File: config.mk
export PLATFORM = ihp-sg13g2
export DESIGN_NAME = stage_writeback_ext_flat
export DESIGN_NICKNAME = d
export VERILOG_FILES = /design/src/rtl/stage_writeback_ext_pkg.sv /design/src/rtl/stage_writeback_ext_if.sv /design/src/rtl/stage_writeback_ext_load_extend.sv /design/src/rtl/stage_writeback_ext.sv /design/src/flat_wrapper.sv
export SDC_FILE = /design/constraint.sdc
export NUM_CORES = 1
export LEC_CHECK = 0
export BUFFER_PORTS_ARGS = -buffer_cell sg13g2_buf_4
export CELL_PAD_IN_SITES_DETAIL_PLACEMENT = 0
export CELL_PAD_IN_SITES_GLOBAL_PLACEMENT = 1
export CORE_MARGIN = 25
export CORE_UTILIZATION = 40
export CTS_BUF_LIST = sg13g2_buf_8
export CTS_CLUSTER_DIAMETER = 50
export DETAILED_ROUTE_END_ITERATION = 16
export HOLD_SLACK_MARGIN = 0.03
export PLACE_DENSITY_LB_ADDON = 0.1
export SYNTH_ARGS = -nofsm -noshare
export SYNTH_HDL_FRONTEND = slang
export SYNTH_SLANG_ARGS = --single-unit
File: constraint.sdc
create_clock -name clk -period 2 [get_ports clk]
set_input_delay 0 -clock clk [delete_from_list [all_inputs] [get_ports clk]]
set_output_delay 0 -clock clk [all_outputs]
set_load 0.05 [all_outputs]
File: src/rtl/stage_writeback_ext_pkg.sv
// Shared types and constants for the writeback stage: load funct3 codes
// and the FSM state encoding.
package stage_writeback_ext_pkg;

    localparam logic [2:0] F3_LB  = 3'b000;
    localparam logic [2:0] F3_LH  = 3'b001;
    localparam logic [2:0] F3_LW  = 3'b010;
    localparam logic [2:0] F3_LD  = 3'b011;
    localparam logic [2:0] F3_LBU = 3'b100;
    localparam logic [2:0] F3_LHU = 3'b101;
    localparam logic [2:0] F3_LWU = 3'b110;

    typedef enum logic {
        IDLE      = 1'b0,
        WAIT_LOAD = 1'b1
    } wb_state_t;

endpackage

File: src/rtl/stage_writeback_ext_if.sv
// Bundle of MEM-side inputs, data-memory response and writeback outputs.
// master = upstream/environment side, slave = the writeback stage.
interface stage_writeback_ext_if #(
    parameter int XLEN     = 32,
    parameter int RADDR_W  = 5,
    parameter int RETIRE_W = 32
) ();
    localparam int OFS_W = $clog2(XLEN / 8);

    logic                mem_valid;
    logic [RADDR_W-1:0]  mem_rd;
    logic                mem_wr_enable;
    logic                mem_to_reg;
    logic [2:0]          mem_funct3;
    logic [OFS_W-1:0]    mem_byte_ofs;
    logic [XLEN-1:0]     mem_alu_result;
    logic                dmem_rvalid;
    logic [XLEN-1:0]     dmem_rdata;

    logic                wb_stall;
    logic                wb_valid;
    logic [RADDR_W-1:0]  wb_rd;
    logic                wb_wr_enable;
    logic [XLEN-1:0]     wb_write_data;
    logic [RETIRE_W-1:0] wb_retire_count;

    modport master (
        output mem_valid, mem_rd, mem_wr_enable, mem_to_reg, mem_funct3,
               mem_byte_ofs, mem_alu_result, dmem_rvalid, dmem_rdata,
        input  wb_stall, wb_valid, wb_rd, wb_wr_enable, wb_write_data,
               wb_retire_count
    );

    modport slave (
        input  mem_valid, mem_rd, mem_wr_enable, mem_to_reg, mem_funct3,
               mem_byte_ofs, mem_alu_result, dmem_rvalid, dmem_rdata,
        output wb_stall, wb_valid, wb_rd, wb_wr_enable, wb_write_data,
               wb_retire_count
    );
endinterface

File: src/rtl/stage_writeback_ext_load_extend.sv
// Combinational load alignment and sign/zero extension. The offset is
// rounded down to the access size, so misaligned low bits are ignored.
module load_extend
    import stage_writeback_ext_pkg::*;
#(
    parameter int XLEN = 32
) (
    input  logic [2:0]                 funct3,
    input  logic [$clog2(XLEN/8)-1:0]  byte_ofs,
    input  logic [XLEN-1:0]            rdata,
    output logic [XLEN-1:0]            ext_data
);
    localparam int OFS_W = $clog2(XLEN / 8);

    logic [OFS_W-1:0] ofs_h;
    logic [OFS_W-1:0] ofs_w;
    logic [7:0]       b;
    logic [15:0]      h;
    logic [31:0]      w;

    // Pick the byte/half/word lane addressed by the (size-aligned) offset.
    always_comb begin
        ofs_h = byte_ofs & ~OFS_W'(1);
        ofs_w = byte_ofs & ~OFS_W'(3);
        b     = rdata[{byte_ofs, 3'b000} +: 8];
        h     = rdata[{ofs_h, 3'b000} +: 16];
        w     = rdata[{ofs_w, 3'b000} +: 32];
    end

    // Extend according to the load type; unknown codes pass the word through.
    // For XLEN=32 the word cases collapse to the raw word.
    always_comb begin
        ext_data = rdata;
        case (funct3)
            F3_LB:   ext_data = XLEN'($signed(b));
            F3_LH:   ext_data = XLEN'($signed(h));
            F3_LW:   ext_data = XLEN'($signed(w));
            F3_LBU:  ext_data = XLEN'(b);
            F3_LHU:  ext_data = XLEN'(h);
            F3_LWU:  ext_data = XLEN'(w);
            F3_LD:   ext_data = rdata;
            default: ext_data = rdata;
        endcase
    end
endmodule

File: src/rtl/stage_writeback_ext.sv
// Writeback stage: retires one instruction per cycle, waits on late load
// data (stalling upstream), extends loads, masks x0 writes and counts
// retirements. All wb_* outputs except wb_stall are registered.
module stage_writeback_ext
    import stage_writeback_ext_pkg::*;
#(
    parameter int XLEN     = 32,
    parameter int RADDR_W  = 5,
    parameter int RETIRE_W = 32
) (
    input  logic                 clk,
    input  logic                 rst,
    stage_writeback_ext_if.slave bus
);
    localparam int OFS_W = $clog2(XLEN / 8);

    wb_state_t           state;
    logic [RADDR_W-1:0]  lat_rd;
    logic [2:0]          lat_funct3;
    logic [OFS_W-1:0]    lat_ofs;
    logic                lat_wr_enable;

    logic                wb_valid_q;
    logic [RADDR_W-1:0]  wb_rd_q;
    logic                wb_wr_enable_q;
    logic [XLEN-1:0]     wb_write_data_q;
    logic [RETIRE_W-1:0] retire_count_q;

    logic                in_wait;
    logic [2:0]          sel_funct3;
    logic [OFS_W-1:0]    sel_ofs;
    logic [XLEN-1:0]     ext_data;
    logic                retire_now;
    logic [RADDR_W-1:0]  retire_rd;
    logic                retire_we;
    logic [XLEN-1:0]     retire_data;
    logic                load_miss;

    assign in_wait   = (state == WAIT_LOAD);
    assign load_miss = !in_wait && bus.mem_valid && bus.mem_to_reg && !bus.dmem_rvalid;

    // While waiting, decode the response with the fields captured at issue.
    assign sel_funct3 = in_wait ? lat_funct3 : bus.mem_funct3;
    assign sel_ofs    = in_wait ? lat_ofs    : bus.mem_byte_ofs;

    load_extend #(.XLEN(XLEN)) u_load_extend (
        .funct3   (sel_funct3),
        .byte_ofs (sel_ofs),
        .rdata    (bus.dmem_rdata),
        .ext_data (ext_data)
    );

    // Decide whether something retires on the coming edge and with what.
    always_comb begin
        retire_now  = 1'b0;
        retire_rd   = bus.mem_rd;
        retire_we   = bus.mem_wr_enable;
        retire_data = bus.mem_alu_result;
        if (in_wait) begin
            retire_now  = bus.dmem_rvalid;
            retire_rd   = lat_rd;
            retire_we   = lat_wr_enable;
            retire_data = ext_data;
        end else if (bus.mem_valid && (!bus.mem_to_reg || bus.dmem_rvalid)) begin
            retire_now  = 1'b1;
            retire_data = bus.mem_to_reg ? ext_data : bus.mem_alu_result;
        end
    end

    // Upstream holds while a load is outstanding and its data is not here yet.
    assign bus.wb_stall = load_miss || (in_wait && !bus.dmem_rvalid);

    // FSM, captured load fields, output registers and retire counter.
    always_ff @(posedge clk) begin
        if (rst) begin
            state           <= IDLE;
            lat_rd          <= '0;
            lat_funct3      <= '0;
            lat_ofs         <= '0;
            lat_wr_enable   <= 1'b0;
            wb_valid_q      <= 1'b0;
            wb_rd_q         <= '0;
            wb_wr_enable_q  <= 1'b0;
            wb_write_data_q <= '0;
            retire_count_q  <= '0;
        end else begin
            wb_valid_q     <= retire_now;
            wb_wr_enable_q <= retire_now && retire_we && (retire_rd != '0);
            if (retire_now) begin
                wb_rd_q         <= retire_rd;
                wb_write_data_q <= retire_data;
                retire_count_q  <= retire_count_q + RETIRE_W'(1);
            end
            case (state)
                IDLE: begin
                    if (load_miss) begin
                        lat_rd        <= bus.mem_rd;
                        lat_funct3    <= bus.mem_funct3;
                        lat_ofs       <= bus.mem_byte_ofs;
                        lat_wr_enable <= bus.mem_wr_enable;
                        state         <= WAIT_LOAD;
                    end
                end
                WAIT_LOAD: begin
                    if (bus.dmem_rvalid) state <= IDLE;
                end
                default: state <= IDLE;
            endcase
        end
    end

    assign bus.wb_valid        = wb_valid_q;
    assign bus.wb_rd           = wb_rd_q;
    assign bus.wb_wr_enable    = wb_wr_enable_q;
    assign bus.wb_write_data   = wb_write_data_q;
    assign bus.wb_retire_count = retire_count_q;
endmodule
File: src/flat_wrapper.sv
// flat-port wrapper written by rule: the top's interface ports become plain ports
module stage_writeback_ext_flat import stage_writeback_ext_pkg::*;
#(
    parameter int XLEN     = 32,
    parameter int RADDR_W  = 5,
    parameter int RETIRE_W = 32
)
  (clk, rst, bus_mem_valid, bus_mem_rd, bus_mem_wr_enable, bus_mem_to_reg, bus_mem_funct3, bus_mem_byte_ofs, bus_mem_alu_result, bus_dmem_rvalid, bus_dmem_rdata, bus_wb_stall, bus_wb_valid, bus_wb_rd, bus_wb_wr_enable, bus_wb_write_data, bus_wb_retire_count);
  stage_writeback_ext_if #(.XLEN(XLEN), .RADDR_W(RADDR_W), .RETIRE_W(RETIRE_W)) bus_i ();
  input  logic clk;
  input  logic rst;
  input wire logic [$bits(bus_i.mem_valid)-1:0] bus_mem_valid;
  input wire logic [$bits(bus_i.mem_rd)-1:0] bus_mem_rd;
  input wire logic [$bits(bus_i.mem_wr_enable)-1:0] bus_mem_wr_enable;
  input wire logic [$bits(bus_i.mem_to_reg)-1:0] bus_mem_to_reg;
  input wire logic [$bits(bus_i.mem_funct3)-1:0] bus_mem_funct3;
  input wire logic [$bits(bus_i.mem_byte_ofs)-1:0] bus_mem_byte_ofs;
  input wire logic [$bits(bus_i.mem_alu_result)-1:0] bus_mem_alu_result;
  input wire logic [$bits(bus_i.dmem_rvalid)-1:0] bus_dmem_rvalid;
  input wire logic [$bits(bus_i.dmem_rdata)-1:0] bus_dmem_rdata;
  output wire logic [$bits(bus_i.wb_stall)-1:0] bus_wb_stall;
  output wire logic [$bits(bus_i.wb_valid)-1:0] bus_wb_valid;
  output wire logic [$bits(bus_i.wb_rd)-1:0] bus_wb_rd;
  output wire logic [$bits(bus_i.wb_wr_enable)-1:0] bus_wb_wr_enable;
  output wire logic [$bits(bus_i.wb_write_data)-1:0] bus_wb_write_data;
  output wire logic [$bits(bus_i.wb_retire_count)-1:0] bus_wb_retire_count;
  assign bus_i.mem_valid = bus_mem_valid;
  assign bus_i.mem_rd = bus_mem_rd;
  assign bus_i.mem_wr_enable = bus_mem_wr_enable;
  assign bus_i.mem_to_reg = bus_mem_to_reg;
  assign bus_i.mem_funct3 = bus_mem_funct3;
  assign bus_i.mem_byte_ofs = bus_mem_byte_ofs;
  assign bus_i.mem_alu_result = bus_mem_alu_result;
  assign bus_i.dmem_rvalid = bus_dmem_rvalid;
  assign bus_i.dmem_rdata = bus_dmem_rdata;
  assign bus_wb_stall = bus_i.wb_stall;
  assign bus_wb_valid = bus_i.wb_valid;
  assign bus_wb_rd = bus_i.wb_rd;
  assign bus_wb_wr_enable = bus_i.wb_wr_enable;
  assign bus_wb_write_data = bus_i.wb_write_data;
  assign bus_wb_retire_count = bus_i.wb_retire_count;
  stage_writeback_ext #(.XLEN(XLEN), .RADDR_W(RADDR_W), .RETIRE_W(RETIRE_W)) u_core (.clk(clk), .rst(rst), .bus(bus_i));
endmodule
==> flow_summary.ini, run 1 <==
[hold_path]
worstHoldPathType = in2reg
hp-start = bus_mem_alu_result[13]

[synthesis]
yosys-mux-area-fraction_pct = 4.12
synth_comb_area_leader = simple AND/OR/NAND/NOR gates
synthDistinctLibCells = 30
yosys_warnings = 1
synth-xor-area-share_pct = 4.15
yosys.area_share.simple_pct = 22.4
ys_ff_latch = 83
synth_compound_area_share_pct = 14.7
synth_top_area_share_pct = 48.4
synth_area_leaders = dfrbpq_1 48%, o21ai_1 5.9%, nand2_1 5.7%
syn_inst = 535
yosysMostFrequentCell = dfrbpq_1
synthFlopType = dfrbpq_1
yosysTopAreaCell = dfrbpq_1
synth_commonest_cells = 83 x dfrbpq_1, 66 x nand2_1, 55 x o21ai_1, 46 x nor2_1
syn_area_per_cell_um2 = 15.7
synth_seq_area_share_pct = 48.4
syn_area_um2 = 8400

[clocking]
cts_buffer_depth = 2
root_buffer = buf_8
cts_made_buffers = 17
clkTransAtPathRegs_ns = 0.03
cts.sinks = 83
cts-htree-levels = 4
cts_tree = done
clk_latency_ns = 0.23

[global_routing]
grt_pass1_wl_um = 35700
gr-usage-all-layers_pct = 8.14
grt-ovfl-total = 0
grt_pass1_vias = 5103
antenna_found_initial = 0
grt_start_max_net_pins = 17

[cells_and_area]
num-nets-final = 936
multi_input_area_um2 = 3840
seq_area_um2 = 4070
fin_area_um2 = 12800
syn_to_final_growth_pct = 52.2
finalNonFillerCells = 867
diodes = 0
fillers = 1051
drive_above_1_share_pct = 20.6

[outcome]
violations = max-fanout violations
outcome = complete, but fails checks

[sta]
grt_setup_unrepaired = no
fin_skew_ns = 0.00321
period_minus_slack_ns = 1.86
setup_viol = 0
maxSlewHeadroom_pct = 78.4
drv_fanout = 1
fin_crit_sh_pct = 93.2
maxSlewViolCount = 0
worst_pin_slew_ns = 0.542
finalHoldViolations = 0
fmax_mhz = 537
setup-tns-final_ns = 0

[route]
detail_route.first_pass.iterations = 4
ant_nets = 0
viasPerCell = 5.51
drc = 0
drt-initial-drc-count = 244
wirelength_um = 23100
wl_per_cell_um = 26.6
vias = 4774

[worst_setup_path]
r2r_setup_slack_ns = 0.14
cp.required_ns = 2.11
crit_fanout = 7
cp-start-kind = register
critPathKind = reg2reg
r2r-start = u_core.in_wait$_SDFF_PP0_
end_kind = register
critPathLaunch = u_core.in_wait$_SDFF_PP0_
crit_arrival_ns = 1.98
endpoint = u_core.bus.wb_write_data[20]$_SDFFE_PP0P_
r2r-end = u_core.bus.wb_write_data[20]$_SDFFE_PP0P_
reg2regPathDepth = 8

[floorplan]
coreArea_um2 = 20200
fp.dieArea_um2 = 38000
nWellTaps = 0
die_height_um = 195
io_pins = 152
start_util_pct = 41.6
rows = 37
fp.dieW_um = 195

[placement]
dpl.cell_count = 768
port_buffers = 151
gp_congestion = 0.562
hpwl_um = 18400
dpl-instance-area_um2 = 11200

[pwr]
comb_power_share_pct = 15.9
switching_share_pct = 20.1
p_leak_uw = 0.557
powerDensity_nw_per_um2 = 322
switching_power_uw = 827
seq_power_share_pct = 57.5
p_int_uw = 3290
ir_drop_mv = 7.71
clkPwrFrac_pct = 26.6

[job]
drv_cap = 0
routing by layer:
layer / global-route usage, % / vias to the layer above / wire length, um / share of wire [%]
Metal3: 13.4 / 99 / 10600 / 46
Metal1: - / 2496 / - / -
Metal4: 0 / 4 / 535 / 2.3
Metal5: 0 / - / 23 / 0.10
Metal2: 19.9 / 2175 / 11900 / 52
through the flow:
step / setup WS [ns] / hold slack (ns) / power [uW] / util (%)
finish: 0.136 / 0.0439 / 4120 / 63.3
global route: 0.0161 / 0.0378 / 4270 / 63.3
CTS: 0.0110 / 0.0309 / 4150 / 63.0
detailed placement: 0.341 / 0.156 / 2940 / 55.3
global placement: 0.405 / 0.160 / 2930 / 55.3
floorplan: 0.599 / 0.106 / 2680 / -
flip-flops by register name, indices dropped and copies added (netlist names):
register / count
u_core.bus.wb_rd: 5
u_core.bus.wb_retire_count: 32
u_core.bus.wb_valid: 1
u_core.bus.wb_wr_enable: 1
u_core.bus.wb_write_data: 32
u_core.in_wait: 1
u_core.lat_funct3: 3
u_core.lat_ofs: 2
u_core.lat_rd: 5
u_core.lat_wr_enable: 1
cells by family (layout without fill, tap and decap cells):
family                    count (synthesis)  after routing
and+or+nand+nor                         215            215
AOI/OAI and AO/OA                       116            116
DFF                                      83             83
buffers and inverters                    78            328
xor gates and xnor gates                 24             24
muxes                                    18             18
other                                     1             83
worst min-delay path by stage:
stage	slack, ns	end	depth (start not counted)
6_report	0.04	u_core.bus.wb_write_data[13]$_SDFFE_PP0P_	3
5_1_grt	0.04	u_core.bus.wb_write_data[13]$_SDFFE_PP0P_	3
4_1_cts	0.03	u_core.bus.wb_write_data[13]$_SDFFE_PP0P_	3
3_5_place_dp	0.16	u_core.bus.wb_retire_count[4]$_SDFFE_PP0P_	2
3_3_place_gp	0.16	u_core.bus.wb_retire_count[4]$_SDFFE_PP0P_	2
2_1_floorplan	0.11	u_core.lat_funct3[0]$_SDFFE_PP0P_	2
power groups by stage:
stage	Combinational, uW	Sequential (uW)	Clock [uW]
floorplan	191	2490	0
global placement	542	2390	0
detailed placement	546	2390	0
CTS	647	2370	1140
global route	705	2370	1200
finish	655	2370	1100
cell usage in the layout, fill, tap and decap left out, types with 2 or more instances in the layout:
master and count:
and4_1 3, and2_1 11, and3_1 3, or3_1 10, buf_8 17, nor2_1 45, buf_2 3, inv_1 50
tiehi 83, xnor2_1 5, nor4_1 11, nand4_1 13, nand2_1 66, nor2b_1 21, dlygate4sd3_1 67, dfrbpq_1 83
buf_1 39, a21oi_1 22, nor4_2 2, o21ai_1 55, xor2_1 19, a21oi_2 2, buf_4 152, mux2_1 16
nand3_1 13, a22oi_1 5, a221oi_1 32, nor3_1 10, or2_1 3
critical path, cell delays in order, from the launching register on:
cell	delay, ns
dfrbpq_1	0.23
buf_1	0.13
mux2_2	0.24
mux2_1	0.19
nor4_2	0.16
nor3_2	0.09
buf_1	0.14
a221oi_1	0.15
dlygate4sd3_1	0.41
final cells by class:
type                    count  share of cell area [%]
multi-input cells         373                    30.0
flip-flops and latches     83                    31.8
clock buffers              17                    3.13
clock inverters            13                   0.553
inverters                  37                    1.57
repair buffers            261                    28.2
tie cells                  83                    4.71
repair_timing:
action / CTS / global route
resized for setup: 0 / 9
hold endpoints to repair: 45 / 0
hold buffers: 67 / 0
setup buffers: 0 / 2
endpoints found under the setup margin: 0 / 20
No activity file was read; power rests on OpenSTA's default activity.
==> inputs of run 2 (changes only) <==
==> constraint.sdc (replaced) <==
create_clock -name clk -period 2 [get_ports clk]
set_input_delay 0.2 -clock clk [delete_from_list [all_inputs] [get_ports clk]]
set_output_delay 0.2 -clock clk [all_outputs]
set_load 0.05 [all_outputs]
==> run 2 against run 1 <==
The flow still finishes with violations (max-fanout violations). Global-route usage fell by 0.41 points. Worst setup slack improved by 0.17 ns. Clock skew rose by 0.0026 ns. Sequential power barely moved. Critical endpoint is now u_core.bus.wb_write_data[13]$_SDFFE_PP0P_.
==> flow_summary.ini, run 2 (synthesized netlist as in run 1, its figures left out) <==
[global_routing]
grt_pass1_vias = 4715
antenna_found_initial = 0
gr-usage-all-layers_pct = 7.73
grt_pass1_wl_um = 33400
grt-ovfl-total = 0
grt_start_max_net_pins = 17

[floorplan]
coreArea_um2 = 20200
rows = 37
die_height_um = 195
nWellTaps = 0
io_pins = 152
fp.dieW_um = 195
start_util_pct = 41.6
fp.dieArea_um2 = 38000

[hold_path]
worstHoldPathType = in2reg

[cells_and_area]
final_common_cell = buf_4
drive_above_1_share_pct = 21.4
diodes = 0
syn_to_final_growth_pct = 38.6
num-nets-final = 867
final_cell_mix = 151 x buf_4, 83 x dfrbpq_1, 83 x tiehi
fin_area_um2 = 11600

[pwr]
p_int_uw = 3200
switching_power_uw = 811
clkPwrFrac_pct = 27.4
seq_power_share_pct = 59.0
powerDensity_nw_per_um2 = 345
comb_power_share_pct = 13.6
switching_share_pct = 20.2
ir_drop_mv = 5.45
p_leak_uw = 0.602

[clocking]
ctsResizeCount = 0
holdBufCountCts = 0
cts-htree-levels = 4
cts_tree = done
cts.sinks = 83
cts_buffer_depth = 2
clk_latency_ns = 0.23
clkTransAtPathRegs_ns = 0.03
root_buffer = buf_8
postCtsSetupBuffers = 0
cts_made_buffers = 17

[outcome]
violations = max-fanout violations
outcome = complete, but fails checks

[route]
wl_per_cell_um = 27.6
vias = 4496
viasPerCell = 5.63
drt-initial-drc-count = 358
ant_nets = 0
detail_route.first_pass.iterations = 4
drc = 0
wirelength_um = 22000

[worst_setup_path]
cp.required_ns = 2.11
crit_arrival_ns = 1.81
crit_fanout = 8
critPathKind = reg2reg
cp-start-kind = register
end_kind = register

[sta]
finalHoldViolations = 0
setup_viol = 0
setup-tns-final_ns = 0
fin_crit_sh_pct = 84.9
fin_skew_ns = 0.00578
maxSlewHeadroom_pct = 79.1
worst_pin_slew_ns = 0.525
period_minus_slack_ns = 1.70
fmax_mhz = 589
grt_setup_unrepaired = no
maxSlewViolCount = 0
drv_fanout = 1

[placement]
hpwl_um = 18500
dpl-instance-area_um2 = 11200
port_buffers = 151
gp_congestion = 0.563

[job]
drv_cap = 0
## run 2: cell types whose count changed in the layout (fill, tap and decap cells not counted), sizes merged
cell / delta
dlygate4sd3: -67
buf: -2
## run 2: path summary, 6_finish.rpt
kind                                             startpoint                                           to  slack (ns)  cells past startpoint
setup / recovery                  u_core.in_wait$_SDFF_PP0_    u_core.bus.wb_write_data[13]$_SDFFE_PP0P_        0.30                      8
hold / removal                                          rst  u_core.bus.wb_retire_count[27]$_SDFFE_PP0P_        0.13                      2
setup reg to reg                  u_core.in_wait$_SDFF_PP0_    u_core.bus.wb_write_data[13]$_SDFFE_PP0P_        0.30                      8
hold reg to reg   u_core.bus.wb_write_data[11]$_SDFFE_PP0P_    u_core.bus.wb_write_data[11]$_SDFFE_PP0P_        0.29                      2
## run 2: critical path: stages (launching register included)
cell	delay, ns
dfrbpq_1	0.23
buf_1	0.13
buf_1	0.17
buf_1	0.17
nor2_1	0.06
a221oi_1	0.43
nor2b_1	0.12
nor4_1	0.17
o21ai_1	0.10
## run 2: cell type report
cell class	instances	area, um^2
sequential	83	4070
clock buffer	17	401
fill	1140	8560
timing repair buffer	192	2490
tie	83	602
clock inverter	13	70.8
inverter	37	201
multi-input combinational	373	3810
## run 2: layer usage
metal / track usage, % / wire, um / share of wire [%]
Metal2: 18.5 / 11200 / 51
Metal4: 0.0800 / 401 / 1.8
Metal5: 0 / 0 / 0
Metal3: 12.9 / 10400 / 47
## run 2: stage by stage
| stage | utilization, % | total power (uW) | cells | hold WS [ns] | worst slack (ns) |
|---|---|---|---|---|---|
| finish | 57.6 | 4010 | 798 | 0.129 | 0.303 |
| CTS | 57.6 | 4050 | 798 | 0.121 | 0.313 |
| detailed placement | 55.3 | 2940 | 768 | 0.281 | 0.326 |
| global placement | 55.3 | 2930 | 768 | 0.277 | 0.399 |
| global route | 57.6 | 4160 | 798 | 0.121 | 0.125 |
| floorplan | - | 2680 | 617 | 0.277 | 0.599 |
## run 2: power groups by stage
stage	Combinational, uW	Sequential [uW]	Clock, uW
6_report	545	2370	1100
5_1_grt	590	2370	1190
4_1_cts	548	2370	1130
2_1_floorplan	191	2490	0
3_5_place_dp	546	2390	0
3_3_place_gp	542	2390	0
==> inputs of run 3 (changes only) <==
--- a/config.mk
+++ b/config.mk
@@ -5,6 +5,7 @@
 export SDC_FILE = /design/constraint.sdc
 export NUM_CORES = 1
 export LEC_CHECK = 0
+export ABC_AREA = 1
 export BUFFER_PORTS_ARGS = -buffer_cell sg13g2_buf_4
 export CELL_PAD_IN_SITES_DETAIL_PLACEMENT = 0
 export CELL_PAD_IN_SITES_GLOBAL_PLACEMENT = 1
==> constraint.sdc (replaced) <==
create_clock -name clk -period 1.6 [get_ports clk]
set_input_delay 0.16 -clock clk [delete_from_list [all_inputs] [get_ports clk]]
set_output_delay 0.16 -clock clk [all_outputs]
set_load 0.05 [all_outputs]
==> run 3 against run 2 <==
The run still ends with max-fanout violations unresolved. Sequential share of layout area fell by 1.5 points. Utilization fell by 1.9 points. Fmax rose by 15%. Global-route usage rose by 0.20 points. Combinational power rose by 44%. Synthesized area rose by 5.9%. Largest cell class is now multi-input combinational cells.
==> flow_summary.ini, run 3 <==
[outcome]
outcome = complete, but fails checks
violations = max-fanout violations

[pwr]
p_leak_uw = 0.676
p_int_uw = 4040
ir_drop_mv = 6.03
switching_power_uw = 1100
seq_power_share_pct = 57.8
comb_power_share_pct = 15.2
switching_share_pct = 21.4
clkPwrFrac_pct = 27.0
powerDensity_nw_per_um2 = 422

[worst_setup_path]
critPathKind = reg2reg
critical-path-top-delay-family = simple AND/OR/NAND/NOR gates
cp.required_ns = 1.71
crit_fanout = 8
crit_arrival_ns = 1.58
critPathBufInv = 2
cp-start-kind = register
end_kind = register
slowest_delay_ns = 0.23
path_cells = buf_1 > nand2_1 > nand2_2 > nand3_1 > nor3_2 > nand3_1 > buf_1 > nor3_2 > nor2b_1 > nor2_1
crit_path_top_delay_cell = dfrbpq_1

[sta]
setup_viol = 0
fin_skew_ns = 0.00991
drv_fanout = 1
setup-tns-final_ns = 0
period_minus_slack_ns = 1.47
grt_setup_unrepaired = no
maxSlewViolCount = 0
fin_crit_sh_pct = 92.0
fin_hold_ws_ns = 0.101
finalHoldViolations = 0
setup_ws_ns = 0.127
worst_pin_slew_ns = 0.339
fmax_mhz = 679
maxSlewHeadroom_pct = 86.5

[synthesis]
yosysMostFrequentCell = nand2_1
synth_area_leaders = dfrbpq_1 46%, nand2_1 7.8%, o21ai_1 7.3%
synthFlopType = dfrbpq_1
synth_seq_area_share_pct = 45.7
yosys_warnings = 1
yosysTopAreaCell = dfrbpq_1
synth-xor-area-share_pct = 0.163
yosys-mux-area-fraction_pct = 0
synth_commonest_cells = 96 x nand2_1, 83 x dfrbpq_1, 72 x o21ai_1, 59 x a21oi_1, 53 x inv_1
ys_ff_latch = 83
syn_area_per_cell_um2 = 14.1
syn_inst = 633
synthDistinctLibCells = 30
synth_compound_area_share_pct = 17.1
yosys.area_share.simple_pct = 28.6
syn_area_um2 = 8900
synth_comb_area_leader = simple AND/OR/NAND/NOR gates
synth_top_area_share_pct = 45.7

[cells_and_area]
num-nets-final = 979
drive_above_1_share_pct = 26.5
seq_area_um2 = 4070
fillers = 1268
syn_to_final_growth_pct = 36.9
multi_input_area_um2 = 4080
final_common_cell = buf_4
final_cell_mix = 152 x buf_4, 95 x nand2_1, 83 x dfrbpq_1, 83 x tiehi, 72 x o21ai_1
diodes = 0

[route]
drc = 0
drt-initial-drc-count = 229
wirelength_um = 22800
wl_metal2_um = 12000
viasPerCell = 5.28
route.metal3.wl_um = 10400
detail_route.first_pass.iterations = 6
vias = 4809
ant_nets = 0
routed-wl-metal4_um = 354
wl_per_cell_um = 25.1

[floorplan]
coreArea_um2 = 21900
fp.dieArea_um2 = 39700
start_util_pct = 40.7
nWellTaps = 0
fp.dieW_um = 199
rows = 39
io_pins = 152
die_height_um = 199

[clocking]
clk_latency_ns = 0.23
cts-htree-levels = 4
clkTransAtPathRegs_ns = 0.03
cts_buffer_depth = 2
holdBufCountCts = 0
cts_made_buffers = 17
postCtsSetupBuffers = 0
cts.sinks = 83
ctsResizeCount = 0
root_buffer = buf_8
cts_tree = done

[global_routing]
grt_pass1_vias = 5106
grt-ovfl-total = 0
grt_pass1_wl_um = 35300
gr-usage-all-layers_pct = 7.94
antenna_found_initial = 0
grt_start_max_net_pins = 17

[placement]
port_buffers = 151
gp_congestion = 0.567
hpwl_um = 19300
place_worst_setup_slack_ns = 0.128

[hold_path]
worstHoldPathType = in2reg

[job]
drv_cap = 0
## run 3: cell type report
class | count | share of cell area, %
repair buffers | 204 | 21.4
tie cells | 83 | 4.94
flip-flops and latches | 83 | 33.4
multi-input cells | 450 | 33.5
clock buffers | 17 | 3.29
clock inverters | 13 | 0.581
inverters | 60 | 2.87
## run 3: metrics by stage
stage,instances,util (%),cell area (um^2),power [uW]
floorplan,715,-,9490,3450
global placement,880,53.5,11700,3770
detailed placement,880,53.5,11700,3780
CTS,910,55.7,12200,5180
global route,910,55.7,12200,5350
finish,910,55.7,12200,5140
## run 3: power by group through the flow
stage,logic [uW],clock network (uW),registers [uW]
2_1_floorplan,326,0,3130
3_3_place_gp,775,0,2990
3_5_place_dp,783,0,3000
4_1_cts,785,1430,2970
5_1_grt,861,1510,2970
6_report,783,1390,2970
## run 3: path summary, 6_finish.rpt
kind                                          from                                           to  slack (ns)  cells after the start
setup / recovery         u_core.in_wait$_SDFF_PP0_  u_core.bus.wb_retire_count[18]$_SDFFE_PP0P_        0.13                     10
hold / removal                                 rst  u_core.bus.wb_retire_count[22]$_SDFFE_PP0P_        0.10                      2
setup reg to reg         u_core.in_wait$_SDFF_PP0_  u_core.bus.wb_retire_count[18]$_SDFFE_PP0P_        0.13                     10
hold reg to reg   u_core.bus.wb_rd[4]$_SDFFE_PP0P_             u_core.bus.wb_rd[4]$_SDFFE_PP0P_        0.29                      2
## run 3: worst reg2reg max path, stage by stage, from the launching register on
cell	delay, ns
dfrbpq_1	0.23
buf_1	0.17
nand2_1	0.12
nand2_2	0.10
nand3_1	0.12
nor3_2	0.14
nand3_1	0.10
buf_1	0.15
nor3_2	0.11
nor2b_1	0.06
nor2_1	0.05
## run 3: cells by family (layout without fill, tap and decap cells)
logic type,count (synthesis),after routing
AOI/OAI and AO/OA,156,156
xor gates and xnor gates,1,1
buffers and inverters,99,294
DFF,83,83
other,1,83
and+or+nand+nor,293,293
## run 3: per-layer routing
metal / global-route usage [%] / part of all wire, % / vias up
Metal5: 0 / 0 / -
Metal4: 0 / 1.6 / 0
Metal3: 13.0 / 46 / 69
Metal2: 19.4 / 53 / 2118
Metal1: - / - / 2622
